==> config.mk <==
export PLATFORM = ihp-sg13g2
export DESIGN_NAME = rx_pam4_slicer_ber
export DESIGN_NICKNAME = d
export VERILOG_FILES = /design/src/rtl/serdes_pkg.sv /design/src/rtl/ref_sym_fifo.sv /design/src/rtl/rx_pam4_slicer_ber.sv
export SDC_FILE = /design/constraint.sdc
export NUM_CORES = 1
export LEC_CHECK = 0
export ABC_CLOCK_PERIOD_IN_PS = 1960
export BUFFER_PORTS_ARGS = -buffer_cell sg13g2_buf_2
export CELL_PAD_IN_SITES_DETAIL_PLACEMENT = 2
export CELL_PAD_IN_SITES_GLOBAL_PLACEMENT = 2
export CORE_UTILIZATION = 39
export CTS_CLUSTER_SIZE = 5
export DETAILED_ROUTE_END_ITERATION = 6
export HOLD_SLACK_MARGIN = 0.03
export PLACE_DENSITY_LB_ADDON = 0.05
export SYNTH_ARGS = -nofsm -noshare
export SYNTH_HDL_FRONTEND = slang
export SYNTH_SLANG_ARGS = --single-unit
export TNS_END_PERCENT = 5
==> constraint.sdc <==
create_clock -name clk -period 1.96 [get_ports clk]
set_input_delay 0.196 -clock clk [delete_from_list [all_inputs] [get_ports clk]]
set_output_delay 0.196 -clock clk [all_outputs]
set_load 0.005 [all_outputs]
==> src/rtl/serdes_pkg.sv <==
// Shared PAM4 receive definitions: Gray symbol map, default slicer thresholds,
// receive FSM states and a 2-bit popcount helper.
package serdes_pkg;

   localparam logic [1:0] SYM_M3 = 2'b00;
   localparam logic [1:0] SYM_M1 = 2'b01;
   localparam logic [1:0] SYM_P1 = 2'b11;
   localparam logic [1:0] SYM_P3 = 2'b10;

   localparam int THR_LO_DEF  = -64;
   localparam int THR_MID_DEF = 0;
   localparam int THR_HI_DEF  = 64;

   typedef enum logic [1:0] {IDLE, RUN, DONE} rx_state_t;

   function automatic logic [1:0] popcount2(input logic [1:0] v);
      return {1'b0, v[0]} + {1'b0, v[1]};
   endfunction

endpackage

==> src/rtl/ref_sym_fifo.sv <==
// Synchronous reference-symbol FIFO with first-word-fall-through read and a
// synchronous clear; a push while full only succeeds if a pop happens alongside.
module ref_sym_fifo #(
   parameter int unsigned DEPTH = 16,
   parameter int unsigned WIDTH = 2
) (
   input  logic             clk,
   input  logic             rstn,
   input  logic             clr,
   input  logic             push,
   input  logic             pop,
   input  logic [WIDTH-1:0] din,
   output logic [WIDTH-1:0] dout,
   output logic             full,
   output logic             empty
);

   localparam int unsigned AW = (DEPTH > 1) ? $clog2(DEPTH) : 1;

   logic [AW-1:0]    wr_ptr_q, wr_ptr_d;
   logic [AW-1:0]    rd_ptr_q, rd_ptr_d;
   logic [AW:0]      cnt_q, cnt_d;
   logic [WIDTH-1:0] mem_q [DEPTH];
   logic             do_push, do_pop;

   assign full    = (cnt_q == (AW+1)'(DEPTH));
   assign empty   = (cnt_q == '0);
   assign do_pop  = pop && !empty;
   assign do_push = push && (!full || do_pop);
   assign dout    = mem_q[rd_ptr_q];

   always_comb begin
      wr_ptr_d = wr_ptr_q;
      rd_ptr_d = rd_ptr_q;
      cnt_d    = cnt_q;
      if (clr) begin
         wr_ptr_d = '0;
         rd_ptr_d = '0;
         cnt_d    = '0;
      end else begin
         if (do_push) wr_ptr_d = wr_ptr_q + 1'b1;
         if (do_pop)  rd_ptr_d = rd_ptr_q + 1'b1;
         cnt_d = cnt_q + (AW+1)'(do_push) - (AW+1)'(do_pop);
      end
   end

   always_ff @(posedge clk or negedge rstn) begin
      if (!rstn) begin
         wr_ptr_q <= '0;
         rd_ptr_q <= '0;
         cnt_q    <= '0;
      end else begin
         wr_ptr_q <= wr_ptr_d;
         rd_ptr_q <= rd_ptr_d;
         cnt_q    <= cnt_d;
      end
   end

   // Storage needs no reset: occupancy is tracked by cnt_q.
   always_ff @(posedge clk) begin
      if (do_push && !clr) mem_q[wr_ptr_q] <= din;
   end

endmodule

==> src/rtl/rx_pam4_slicer_ber.sv <==
// PAM4 receive slicer with windowed symbol/bit error counting against a buffered
// reference stream. Define RX_SLICER_HIST_EN to add per-level decision histograms.
module rx_pam4_slicer_ber
   import serdes_pkg::*;
#(
   parameter int          THR_LO     = THR_LO_DEF,
   parameter int          THR_MID    = THR_MID_DEF,
   parameter int          THR_HI     = THR_HI_DEF,
   parameter int unsigned NUM_SYMS   = 1024,
   parameter int unsigned FIFO_DEPTH = 16,
   parameter int unsigned CNT_W      = 32
) (
   input  logic             clk,
   input  logic             rstn,
   input  logic             en,
   input  logic [7:0]       sample_in,
   input  logic             sample_in_valid,
   input  logic [1:0]       ref_sym,
   input  logic             ref_sym_valid,
   output logic [1:0]       sym_out,
   output logic             sym_out_valid,
   output logic [CNT_W-1:0] sym_cnt,
   output logic [CNT_W-1:0] sym_err_cnt,
   output logic [CNT_W-1:0] bit_err_cnt,
   output logic             done,
   output logic             ovf,
   output logic             unf
`ifdef RX_SLICER_HIST_EN
   ,
   output logic [4*16-1:0]  hist_cnt
`endif
);

   localparam logic signed [7:0] ThrLo  = 8'(THR_LO);
   localparam logic signed [7:0] ThrMid = 8'(THR_MID);
   localparam logic signed [7:0] ThrHi  = 8'(THR_HI);

   rx_state_t        state_q, state_d;
   logic [1:0]       sym_q, sym_d;
   logic             sym_vld_q;
   logic [CNT_W-1:0] sym_cnt_q, sym_cnt_d;
   logic [CNT_W-1:0] sym_err_q, sym_err_d;
   logic [CNT_W-1:0] bit_err_q, bit_err_d;
   logic             done_q, done_d, ovf_q, ovf_d, unf_q, unf_d;

   logic signed [7:0] sample_s;
   logic [1:0]        slice_sym, diff;
   logic [CNT_W:0]    bit_sum;
   logic              fifo_clr, fifo_full, fifo_empty, reached, cmp;
   logic [1:0]        fifo_dout;

   assign sample_s = sample_in;

   always_comb begin
      slice_sym = SYM_P3;
      if (sample_s < ThrLo)       slice_sym = SYM_M3;
      else if (sample_s < ThrMid) slice_sym = SYM_M1;
      else if (sample_s < ThrHi)  slice_sym = SYM_P1;
   end

   ref_sym_fifo #(
      .DEPTH (FIFO_DEPTH),
      .WIDTH (2)
   ) u_fifo (
      .clk   (clk),
      .rstn  (rstn),
      .clr   (fifo_clr),
      .push  (ref_sym_valid),
      .pop   (sample_in_valid),
      .din   (ref_sym),
      .dout  (fifo_dout),
      .full  (fifo_full),
      .empty (fifo_empty)
   );

   assign reached = (64'(sym_cnt_q) >= 64'(NUM_SYMS));
   assign cmp     = (state_q == RUN) && sample_in_valid && !fifo_empty && !reached;
   assign diff    = slice_sym ^ fifo_dout;
   assign bit_sum = {1'b0, bit_err_q} + {{(CNT_W-1){1'b0}}, popcount2(diff)};

   always_comb begin
      state_d   = state_q;
      sym_d     = sample_in_valid ? slice_sym : sym_q;
      sym_cnt_d = sym_cnt_q;
      sym_err_d = sym_err_q;
      bit_err_d = bit_err_q;
      done_d    = done_q;
      ovf_d     = ovf_q;
      unf_d     = unf_q;
      fifo_clr  = 1'b0;

      unique case (state_q)
         IDLE: begin
            if (en) begin
               state_d   = RUN;
               sym_cnt_d = '0;
               sym_err_d = '0;
               bit_err_d = '0;
               done_d    = 1'b0;
               ovf_d     = 1'b0;
               unf_d     = 1'b0;
               fifo_clr  = 1'b1;
            end
         end
         RUN: begin
            if (!en) begin
               state_d = IDLE;
            end else if (reached) begin
               state_d = DONE;
               done_d  = 1'b1;
            end
            if (cmp) begin
               if (sym_cnt_q != '1) sym_cnt_d = sym_cnt_q + 1'b1;
               if (diff != 2'b00 && sym_err_q != '1) sym_err_d = sym_err_q + 1'b1;
               bit_err_d = bit_sum[CNT_W] ? '1 : bit_sum[CNT_W-1:0];
            end
            // Push dropped only when full and nothing is popped this cycle.
            if (ref_sym_valid && fifo_full && !sample_in_valid) ovf_d = 1'b1;
            if (sample_in_valid && fifo_empty) unf_d = 1'b1;
         end
         DONE: begin
            if (!en) state_d = IDLE;
         end
         default: state_d = IDLE;
      endcase
   end

   always_ff @(posedge clk or negedge rstn) begin
      if (!rstn) begin
         state_q   <= IDLE;
         sym_q     <= 2'b00;
         sym_vld_q <= 1'b0;
         sym_cnt_q <= '0;
         sym_err_q <= '0;
         bit_err_q <= '0;
         done_q    <= 1'b0;
         ovf_q     <= 1'b0;
         unf_q     <= 1'b0;
      end else begin
         state_q   <= state_d;
         sym_q     <= sym_d;
         sym_vld_q <= sample_in_valid;
         sym_cnt_q <= sym_cnt_d;
         sym_err_q <= sym_err_d;
         bit_err_q <= bit_err_d;
         done_q    <= done_d;
         ovf_q     <= ovf_d;
         unf_q     <= unf_d;
      end
   end

   assign sym_out       = sym_q;
   assign sym_out_valid = sym_vld_q;
   assign sym_cnt       = sym_cnt_q;
   assign sym_err_cnt   = sym_err_q;
   assign bit_err_cnt   = bit_err_q;
   assign done          = done_q;
   assign ovf           = ovf_q;
   assign unf           = unf_q;

`ifdef RX_SLICER_HIST_EN
   logic [15:0] hist_q [4];
   logic [15:0] hist_d [4];
   logic [1:0]  lane;

   always_comb begin
      unique case (slice_sym)
         SYM_M3:  lane = 2'd0;
         SYM_M1:  lane = 2'd1;
         SYM_P1:  lane = 2'd2;
         default: lane = 2'd3;
      endcase
      hist_d = hist_q;
      if (state_q == IDLE && en) begin
         for (int i = 0; i < 4; i++) hist_d[i] = '0;
      end else if (state_q == RUN && sample_in_valid && hist_q[lane] != '1) begin
         hist_d[lane] = hist_q[lane] + 1'b1;
      end
   end

   always_ff @(posedge clk or negedge rstn) begin
      if (!rstn) begin
         for (int i = 0; i < 4; i++) hist_q[i] <= '0;
      end else begin
         hist_q <= hist_d;
      end
   end

   assign hist_cnt = {hist_q[3], hist_q[2], hist_q[1], hist_q[0]};
`endif

endmodule

==> results of run 1 <==
[worst reg2reg max path, stage by stage (launching register included)]
cell      delay, ns
dfrbpq_2       0.21
buf_8          0.10
mux4_1         0.27
mux4_1         0.21
xor2_1         0.11
buf_2          0.11
a21o_1         0.11
a22oi_1        0.14
buf_8          0.13
buf_16         0.08
buf_4          0.10
o21ai_1        0.07
nand2b_1       0.10
[sequential cells by signal, indices dropped and copies added, names as in the netlist]
name	flops
bit_err_cnt	32
sym_cnt	32
sym_err_cnt	32
u_fifo.mem_q	32
u_fifo.cnt_q	5
u_fifo.rd_ptr_q	4
u_fifo.wr_ptr_q	4
state_q	2
sym_out	2
done	1
ovf	1
sym_out_valid	1
unf	1
[final timing paths]
path,start,endpoint
worst min register to register,sym_cnt[15],sym_cnt[15]
worst max register to register,u_fifo.rd_ptr_q[2],bit_err_cnt[6]
min in group asynchronous,rstn,sym_cnt[11]
worst min-delay path,sample_in[7],sym_out[0]
worst max-delay path,u_fifo.rd_ptr_q[2],bit_err_cnt[6]
max in group asynchronous,rstn,sym_err_cnt[26]
[cells in the mapped netlist]
cell | instances | area, µm²
or4_1 | 20 | 290
nor4_2 | 5 | 109
nor3_2 | 2 | 32.7
o21ai_1 | 76 | 689
mux2_1 | 43 | 780
a21oi_1 | 32 | 290
nand2_1 | 67 | 486
nand2b_1 | 21 | 191
buf_16 | 1 | 45.4
and2_1 | 38 | 345
nor4_1 | 18 | 196
nand2_2 | 1 | 10.9
buf_4 | 8 | 116
nor3_1 | 27 | 245
buf_2 | 17 | 154
nand4_1 | 34 | 370
and4_1 | 14 | 203
nand3b_1 | 4 | 50.8
xor2_1 | 14 | 203
mux4_1 | 9 | 343
a221oi_1 | 3 | 43.5
buf_8 | 11 | 259
nor2_1 | 55 | 399
or2_1 | 7 | 63.5
xnor2_1 | 10 | 145
and3_1 | 12 | 152
tiehi | 1 | 7.26
a22oi_1 | 37 | 401
inv_1 | 55 | 299
nand3_1 | 50 | 454
a21o_1 | 7 | 88.9
dfrbpq_1 | 149 | 7300
or3_1 | 6 | 76.2
buf_1 | 51 | 370
nor2b_1 | 17 | 154
[what timing repair did]
item / 4_1_cts / 5_1_grt
setup buffers: 0 / 8
endpoints found under the setup margin: 12 / 63
hold buffers: 5 / 0
resized for setup: 4 / 49
pin swaps: 2 / 9
hold endpoints to repair: 6 / 0
[power groups by stage]
stage	Sequential, mW	Combinational (mW)	Clock (mW)
final	4.89	2.79	3.54
after global routing	4.93	3.04	3.75
after CTS	4.89	2.56	3.59
after global placement	4.90	2.41	0
after floorplan	4.82	1.80	0
after detailed placement	4.92	2.52	0
[final cells by class]
class                      count  area, µm²
inverter                      55        299
fill                        2449      20100
sequential                   149       7300
clock inverter                11       59.9
clock buffer                  49       1500
multi-input combinational    629       6910
timing repair buffer         256       2430
tie                           32        232
[through the flow]
stage               hold WS (ns)  TNS, ns  area (µm²)  cells
finish                     0.119        0       18700   1181
global route               0.119   -0.162       18700   1181
CTS                       0.0976        0       18400   1173
detailed placement         0.279   -0.291       16800   1108
global placement           0.275        0       16800   1108
floorplan                  0.228        0       15600    953
[logic make-up after synthesis]
family,after synthesis
buffers and inverters,143
flip-flops,149
AO/OA/AOI/OAI,155
other,1
AND/OR/NAND/NOR,398
XOR/XNOR,24
multiplexers,52
[metal layers]
layer | GRT usage [%] | part of all wire (%) | up-vias
Metal2 | 23.9 | 57 | 3576
Metal4 | 0.112 | 0.96 | 2
Metal5 | 0 | 0.042 | -
Metal3 | 13.8 | 42 | 51
Metal1 | - | - | 3856
==> metrics, run 1 <==
clk slew on worst S/H paths=0.03 ns; sequential share of power=43.6%; simple-gate area share of the yosys netlist=24.9%; pin count of the biggest net entering global routing=17; CP top delay family=buffers and inverters; io pins=117; largest family of logic cells by synthesized area=simple AND/OR/NAND/NOR gates; share of cells above drive strength 1=19.4%; CP Capture Type=flip-flop; first drt pass iteration count=4; Worst-Skew Late Latency=0.37 ns; R2R depth=12; MaxCap Viol Count=0; max incr delay on CP=0.26 ns; grt ovf=0; initial drt markers=382; n_diodes=0; HPWL Detailed=28800 µm; Metal4 routed WL=363 µm; RSZ-0062 raised after global routing=true; TAP cells=0; Pint=8.54 mW; Slew headroom=86.7%; Mapped Cells=922; I/O Buffers=110; Die W=233 µm; post-synthesis compound-gate area fraction=9.85%; Hold Path Cell Cnt=3; Reg2Reg Setup Slack=0.11 ns; Routed Metal2 length=21700 µm; gr usage total=9.18%; Hold Path Class=primary input to flip-flop; final wirelength=37800 µm; distinct cell type count after synthesis=35; row count=52; mapped cell area=15400 µm²; Layout Nets=1187; crit path kind=flip-flop to flip-flop; via count=7485; CP Depth=12; number of global-route vias before repair=8226; GP Congestion=0.519; xor/xnor share of the synthesized area=2.27%; length of routed Metal3 wiring=15700 µm; worst-path cell chain=buf_8 -> mux4_1 -> mux4_1 -> xor2_1 -> buf_2 -> a21o_1 -> a22oi_1 -> buf_8 -> buf_16 -> buf_4 -> o21ai_1 -> nand2b_1; WP data required=2.20 ns; Worst setup SP type=flip-flop; clk buf depth=3; CTS sink cnt=149; CTS tree=built; logic gate share of total power=24.8%; Critical Path AT=2.10 ns; dpl ws=-0.0681 ns; post-route setup slack=0.107 ns; Synth Warn #=1; CTS buffer count=49; CP max-delay cell=mux4_1; Yosys reg bits=149; skew final=0.00626 ns; failing checks=fanout limit; pwr dens=599 nW/µm²; Die H=233 µm; worst slew pin tran=0.333 ns; Seq/Total Area, Yosys=47.5%; initial core utilization=39.5%; initial antenna violation count=0; Finished Core Util=48.2%; Switching Fraction=23.9%; Tcrit/Tclk final=94.6%; DRC Markers=0; H-tree Lvls=5; WL per Instance=32.0 µm; clock share of power=31.6%; final setup vio count=0; fmax=0.540 GHz; Hold Vio Cnt, Final=0; WP buf/inv=5; commonest non-fill, non-tap cells in the layout=dfrbpq_1 (146), buf_2 (133), buf_1 (97); max-fanout violation count=1; Psw=2.68 mW; Area Growth Syn to Fin=22.0%; syn avg cell area=16.7 µm²; most common cell after layout, fill and taps aside=dfrbpq_1; die footprint=54500 µm²; Tmin final=1.85 ns; VDD IR max=0.0109 V; Max Fanout on Critical Path=8; Root Driver=buf_8; multiplexer share of the synthesized area=7.31%; total power draw=11.2 mW; Core ar.=38900 µm²; first-pass GRT wire length=58900 µm; Max Slew Vio Count=0; status=finished with violations; antenna-violating nets left=0; Pleak=1350 nW; vias per cell=6.34
Note: power is estimated with default switching activity, not from simulation.
==> run 2: changes to the inputs <==
Settings changed: ABC_CLOCK_PERIOD_IN_PS 1960 to 1600, CORE_UTILIZATION 39 to 36, SYNTH_HIERARCHICAL set to 1.
Clock period 1.96 ns to 1.6 ns, I/O delays scaled along.
==> run 2 against run 1 <==
  * The run ends with fanout limit, setup timing unresolved
  * Count of clock-buffer cells in the layout unchanged
  * Area after synthesis down 7.0%
  * Setup slack worse by 0.59 ns
  * Flip-flop and latch count unchanged
  * Cell area down 2.3%
  * Clock power up 23%
  * Combinational power down 13%
  * Clock skew about the same
  * Total power up 13%
  * Sequential share of layout area up 0.95 points
  * Via count down 7.7%
  * Critical path type unchanged
  * Largest cell class unchanged
==> metrics, run 2 <==
status=finished with violations (unchanged); failing checks=fanout limit, setup timing (was fanout limit); Synth Warn #=4 (was 1); initial drt markers=347 (was 382); grt ovf=0 (unchanged); fmax=0.481 GHz (was 0.540 GHz); Worst-Skew Late Latency=0.37 ns (about the same); I/O Buffers=110 (unchanged); pwr dens=692 nW/µm² (was 599 nW/µm²); io pins=117 (unchanged); Synth Flop Type=dfrbpq_1 (unchanged); Area Growth Syn to Fin=28.2% (was 22.0%); WL per Instance=32.5 µm (was 32.0 µm); pin count of the biggest net entering global routing=17 (unchanged); CTS sink cnt=149 (unchanged); Mapped Cells=792 (was 922); HPWL Detailed=27800 µm (was 28800 µm); Root Driver=buf_8 (unchanged); vias per cell=6.16 (was 6.34); H-tree Lvls=5 (unchanged); Tcrit/Tclk final=130% (was 94.6%); Max Slew Vio Count=0 (unchanged); CTS tree=built (unchanged); final wirelength=36500 µm (was 37800 µm); initial antenna violation count=0 (unchanged); most common cell after layout, fill and taps aside=dfrbpq_1 (unchanged); skew final=0.00612 ns (was 0.00626 ns); worst slew pin tran=0.377 ns (was 0.333 ns); first drt pass iteration count=5 (was 4); antenna-violating nets left=0 (unchanged); RSZ-0062 raised after global routing=true (unchanged); most frequent cell after synthesis=dfrbpq_1 (unchanged); die footprint=54900 µm² (was 54500 µm²); max-fanout violation count=1 (unchanged); Tmin final=2.08 ns (was 1.85 ns); Hold Vio Cnt, Final=0 (unchanged); mapped cell area=14300 µm² (was 15400 µm²); via count=6906 (was 7485); Die W=234 µm (was 233 µm); gr usage total=8.85% (was 9.18%); MaxCap Viol Count=0 (unchanged); distinct cell type count after synthesis=40 (was 35); Multi-input gate area=6300 µm² (was 6910 µm²); flip-flop and latch area=7310 µm² (was 7300 µm²); initial core utilization=36.6% (was 39.5%); VDD IR max=0.0105 V (was 0.0109 V); GP Congestion=0.504 (was 0.519); WP data required=1.82 ns (was 2.20 ns); number of global-route vias before repair=7701 (was 8226); Die H=234 µm (was 233 µm); Pleak=1390 nW (was 1350 nW); Hold Path Class=primary input to flip-flop (unchanged); Post-synth top cells=dfrbpq_1 (149), a21oi_1 (58), nand2_1 (48) (was dfrbpq_1 (149), o21ai_1 (76), nand2_1 (67)); CTS buffer count=49 (unchanged); Seq/Total Area, Yosys=51.1% (was 47.5%); syn avg cell area=18.0 µm² (was 16.7 µm²); CP Capture Type=flip-flop (unchanged); Synth area leaders=dfrbpq_1 (51%), mux2_1 (5.6%), a21oi_1 (3.7%) (was dfrbpq_1 (48%), mux2_1 (5.1%), o21ai_1 (4.5%)); DRC Markers=0 (unchanged); Core ar.=39100 µm² (was 38900 µm²); post-route setup slack=-0.478 ns (was 0.107 ns); fin cells=1121 (was 1181); row count=52 (unchanged); Synth top area share=51.1% (was 47.5%); placed cell count=1046 (was 1108); Yosys reg bits=149 (unchanged); final setup vio count=64 (was 0); total negative slack=-21.59 ns (was 0 ns); Worst setup SP type=flip-flop (unchanged); total power draw=12.7 mW (was 11.2 mW); share of cells above drive strength 1=23.3% (was 19.4%); Synth area leader=dfrbpq_1 (unchanged); placed cell areas=16300 µm² (was 16800 µm²); Finished Core Util=46.9% (was 48.2%); clk buf depth=3 (unchanged); Slew headroom=85.0% (was 86.7%); TAP cells=0 (unchanged); crit path kind=flip-flop to flip-flop (unchanged); first-pass GRT wire length=56500 µm (was 58900 µm); clk slew on worst S/H paths=0.03 ns (about the same); commonest non-fill, non-tap cells in the layout=dfrbpq_1 (143), buf_2 (130), buf_1 (129) (was dfrbpq_1 (146), buf_2 (133), buf_1 (97)); post-route cell area=18300 µm² (was 18700 µm²); Critical Path AT=2.30 ns (was 2.10 ns); Max Fanout on Critical Path=6 (was 8); fillers=2471 (was 2449); Layout Nets=1127 (was 1187); n_diodes=0 (unchanged)
run 2: cell types whose count changed in the layout (fill, tap and decap cells not counted), moves of 13 or more:
cell and delta:
or4_1 -16, nor2_1 -13, a21oi_1 +22, inv_1 -17
nand2_1 -19, a22oi_1 -33, buf_1 +32, nand3_1 -14
o21ai_1 -31
run 2: timing repair:
action,in CTS,in global routing
setup buffers,5,6
resized for setup,33,20
hold endpoints to repair,5,1
cloned,0,0
setup endpoints to repair,78,88
pin swaps,42,23
hold buffers,4,1
run 2: stage by stage:
step,setup WS (ns),hold slack [ns]
after floorplan,-0.227,0.192
after global placement,-0.376,0.275
after detailed placement,-0.539,0.282
after CTS,-0.428,0.0359
after global routing,-0.614,0.0835
final,-0.478,0.0879
run 2: logic make-up after synthesis:
family / count (synthesis) / synth area share, %
AOI/OAI and AO/OA: 134 / 9.44
xor gates and xnor gates: 19 / 1.93
buffers and inverters: 91 / 5.59
DFF: 149 / 51.1
muxes: 51 / 7.45
other: 1 / 0.0508
and+or+nand+nor: 347 / 24.4
run 2: worst paths after layout:
path / from / end / slack, ns / cells past startpoint
max reg2reg: u_fifo/rd_ptr_q[0] / bit_err_cnt[15] / -0.48 / 14
min: sample_in[7] / sym_out[0] / 0.09 / 3
min in group asynchronous: rstn / sym_err_cnt[19] / 0.40 / 2
max: u_fifo/rd_ptr_q[0] / bit_err_cnt[15] / -0.48 / 14
min reg2reg: sym_cnt[28] / sym_cnt[28] / 0.29 / 1
max in group asynchronous: rstn / u_fifo/wr_ptr_q[0] / 0.68 / 4
run 2: critical path, stage by stage, from the launching register on:
cell	delay, ns
dfrbpq_1	0.25
mux2_1	0.19
a221oi_1	0.18
or2_1	0.12
a221oi_1	0.10
buf_2	0.12
xnor2_1	0.12
nand3_1	0.08
buf_1	0.08
nand4_1	0.10
buf_2	0.13
nor4_2	0.12
buf_2	0.13
a21oi_1	0.08
a221oi_1	0.12
run 2: where the power goes:
group | internal, mW | switching, mW | total (mW)
Clock | 2.99 | 1.38 | 4.36
Sequential | 5.64 | 0.239 | 5.88
Combinational | 1.23 | 1.19 | 2.43
Total | 9.86 | 2.81 | 12.7
run 2: final cells by class:
type,count,share of cell area (%)
Clock buffer,49,8.21
Clock inverter,11,0.327
Inverter,39,1.17
Multi-Input combinational cell,551,34.4
Sequential cell,149,39.9
Tie cell,32,1.27
Timing Repair Buffer,290,14.7
run 2: per-layer routing:
metal	wire (µm)	up-vias	track usage (%)
Metal1	-	3578	-
Metal2	20700	3272	23.1
Metal3	15500	49	13.3
Metal4	247	7	0.0318
Metal5	25	-	0
==> run 3: changes to the inputs <==
Settings changed: ABC_CLOCK_PERIOD_IN_PS 1600 to 1700.
Clock period 1.6 ns to 1.7 ns, I/O delays scaled along.
==> run 3 against run 2 <==
  * Cell count is 2.6% lower
  * Highest routed layer unchanged
  * Sequential power down 4.9%
  * Count of clock-buffer cells in the layout did not move
  * Critical endpoint is now sym_err_cnt[16]
  * Largest cell class unchanged
  * Core utilization down 0.94 points
  * The flow still finishes with violations (fanout limit, setup timing)
  * Critical path type unchanged
==> metrics, run 3 (synthesis results as in run 2) <==
CTS tree=built (unchanged); crit path kind=flip-flop to flip-flop (unchanged); busiest grt layer=Metal2 (unchanged); final wirelength=35900 µm (was 36500 µm); dpl ws=-0.405 ns (was -0.539 ns); clk slew on worst S/H paths=0.03 ns (about the same); Routed Metal2 length=20200 µm (was 20700 µm); fmax=0.491 GHz (was 0.481 GHz); via count=6874 (was 6906); commonest non-fill, non-tap cells in the layout=dfrbpq_1 (147), buf_2 (132), buf_1 (111) (was dfrbpq_1 (143), buf_2 (130), buf_1 (129)); Tmin final=2.03 ns (was 2.08 ns); initial antenna violation count=0 (unchanged); max-fanout violation count=1 (unchanged); WP buf/inv=2 (was 4); sequential share of power=47.4% (was 46.4%); Hold Vio Cnt, Final=0 (unchanged); max incr delay on CP=0.23 ns (was 0.25 ns); n_diodes=0 (unchanged); worst slew pin tran=0.335 ns (was 0.377 ns); Slew headroom=86.6% (was 85.0%); Core ar.=39100 µm² (unchanged); MaxCap Viol Count=0 (unchanged); most common cell after layout, fill and taps aside=dfrbpq_1 (unchanged); clock share of power=34.8% (was 34.4%); Die W=234 µm (unchanged); first-pass GRT wire length=56000 µm (was 56500 µm); CP max-delay cell=xor2_1 (was dfrbpq_1); HPWL Detailed=27300 µm (was 27800 µm); number of global-route vias before repair=7643 (was 7701); Hold Path Class=primary input to asynchronous set/reset pin (was primary input to flip-flop); CP Capture Type=flip-flop (unchanged); Worst setup SP type=flip-flop (unchanged); VDD IR max=0.0190 V (was 0.0105 V); initial drt markers=410 (was 347); initial core utilization=36.6% (unchanged); Area Growth Syn to Fin=25.6% (was 28.2%); CP startpoint=u_fifo/rd_ptr_q[0] (unchanged); GP Congestion=0.499 (was 0.504); gr usage total=8.74% (was 8.85%); Critical Path AT=2.28 ns (was 2.30 ns); placed cell count=1011 (was 1046); RSZ-0062 raised after global routing=true (unchanged); status=finished with violations (unchanged); R2R Path Start=u_fifo/rd_ptr_q[0] (unchanged); share of cells above drive strength 1=22.4% (was 23.3%); pin count of the biggest net entering global routing=17 (unchanged); Max Slew Vio Count=0 (unchanged); vias per cell=6.29 (was 6.16); WL per Instance=32.9 µm (was 32.5 µm); Metal4 usage=0.0397% (was 0.0318%); I/O Buffers=110 (unchanged); row count=52 (unchanged); CTS buffer count=49 (unchanged); Metal4 routed WL=274 µm (was 247 µm); post-route setup slack=-0.335 ns (was -0.478 ns); io pins=117 (unchanged); H-tree Lvls=5 (unchanged); Pint=9.17 mW (was 9.86 mW); DRC Markers=0 (unchanged); TAP cells=0 (unchanged); Tcrit/Tclk final=120% (was 130%); length of routed Metal3 wiring=15500 µm (about the same); grt ovf=0 (unchanged); Metal3 Use GR=13.5% (was 13.3%); antenna-violating nets left=0 (unchanged); final setup vio count=64 (unchanged); fin cells=1092 (was 1121); Switching Fraction=22.2% (about the same); CTS sink cnt=149 (unchanged); Die H=234 µm (unchanged); clk buf depth=3 (unchanged); Root Driver=buf_8 (unchanged); total power draw=11.8 mW (was 12.7 mW); failing checks=fanout limit, setup timing (unchanged); logic gate share of total power=17.8% (was 19.1%); Final Hold Slack=0.0541 ns (was 0.0879 ns); skew final=0.00557 ns (was 0.00612 ns); worst-path cell chain=mux2_1 -> a221oi_1 -> or2_1 -> a221oi_1 -> xor2_1 -> buf_1 -> nor3_2 -> nor4_2 -> a21oi_2 -> buf_2 -> a21oi_1 -> a21oi_1 (was mux2_1 -> a221oi_1 -> or2_1 -> a221oi_1 -> buf_2 -> xnor2_1 -> nand3_1 -> buf_1 -> nand4_1 -> buf_2 -> nor4_2 -> buf_2 -> a21oi_1 -> a221oi_1); CP top delay family=compound AO/OA/AOI/OAI gates (unchanged); first drt pass iteration count=4 (was 5); Pleak=1400 nW (was 1390 nW); WP data required=1.94 ns (was 1.82 ns); Max Fanout on Critical Path=6 (unchanged); Worst-Skew Late Latency=0.37 ns (about the same); die footprint=54900 µm² (unchanged); GRT Metal2 Usage=22.3% (was 23.1%); Psw=2.62 mW (was 2.81 mW); Layout Nets=1098 (was 1127); pwr dens=657 nW/µm² (was 692 nW/µm²)
run 3: cell count changes in the layout (fill, tap and decap cells not counted), sizes merged:
cell	change
buf	-28
dlygate4sd3	-1
run 3: repair_timing:
action	in CTS	in global routing
setup buffers	7	10
endpoints found under the hold margin	6	0
hold buffers	4	0
setup endpoints to repair	64	74
pin swaps	22	20
resized for setup	17	15
run 3: final cells by class:
class                           count  area [µm²]
Inverter                           39         214
Clock buffer                       49        1500
Multi-Input combinational cell    551        6300
Timing Repair Buffer              261        2340
Clock inverter                     11        59.9
Tie cell                           32         232
Sequential cell                   149        7300
Fill cell                        2500       21100
run 3: final timing paths:
kind	end	slack, ns	cells after the start
min	sym_cnt[31]	0.05	1
min in group clk	sym_out[0]	0.09	3
min reg2reg	sym_cnt[22]	0.29	1
max	sym_err_cnt[16]	-0.33	12
max in group asynchronous	sym_err_cnt[14]	1.07	3
max reg2reg	sym_err_cnt[16]	-0.33	12
run 3: metrics by stage:
stage          utilization [%]  area [µm²]  TNS [ns]
3_5_place_dp              41.1       16100    -17.81
2_1_floorplan                -       14600     -2.43
4_1_cts                   45.5       17800    -13.71
6_report                  45.9       17900    -16.37
3_3_place_gp              41.1       16100    -10.21
5_1_grt                   45.9       17900    -26.15
run 3: power groups by stage:
stage / registers (mW) / logic (mW) / clock network [mW]
final: 5.59 / 2.09 / 4.10
after global routing: 5.64 / 2.31 / 4.32
after CTS: 5.59 / 2.03 / 4.15
after detailed placement: 5.62 / 1.98 / 0
after global placement: 5.60 / 1.88 / 0
after floorplan: 5.48 / 1.37 / 0
run 3: worst reg2reg max path, stage delays in order, from the launching register on:
cell and delay [ns]:
dfrbpq_2 0.21, mux2_1 0.15, a221oi_1 0.11, or2_1 0.14
a221oi_1 0.22, xor2_1 0.23, buf_1 0.12, nor3_2 0.04
nor4_2 0.20, a21oi_2 0.17, buf_2 0.14, a21oi_1 0.10
a21oi_1 0.09
run 3: per-layer routing:
metal | part of all wire [%] | vias up
Metal4 | 0.76 | 2
Metal2 | 56 | 3304
Metal3 | 43 | 54
Metal5 | 0.0083 | -
Metal1 | - | 3514
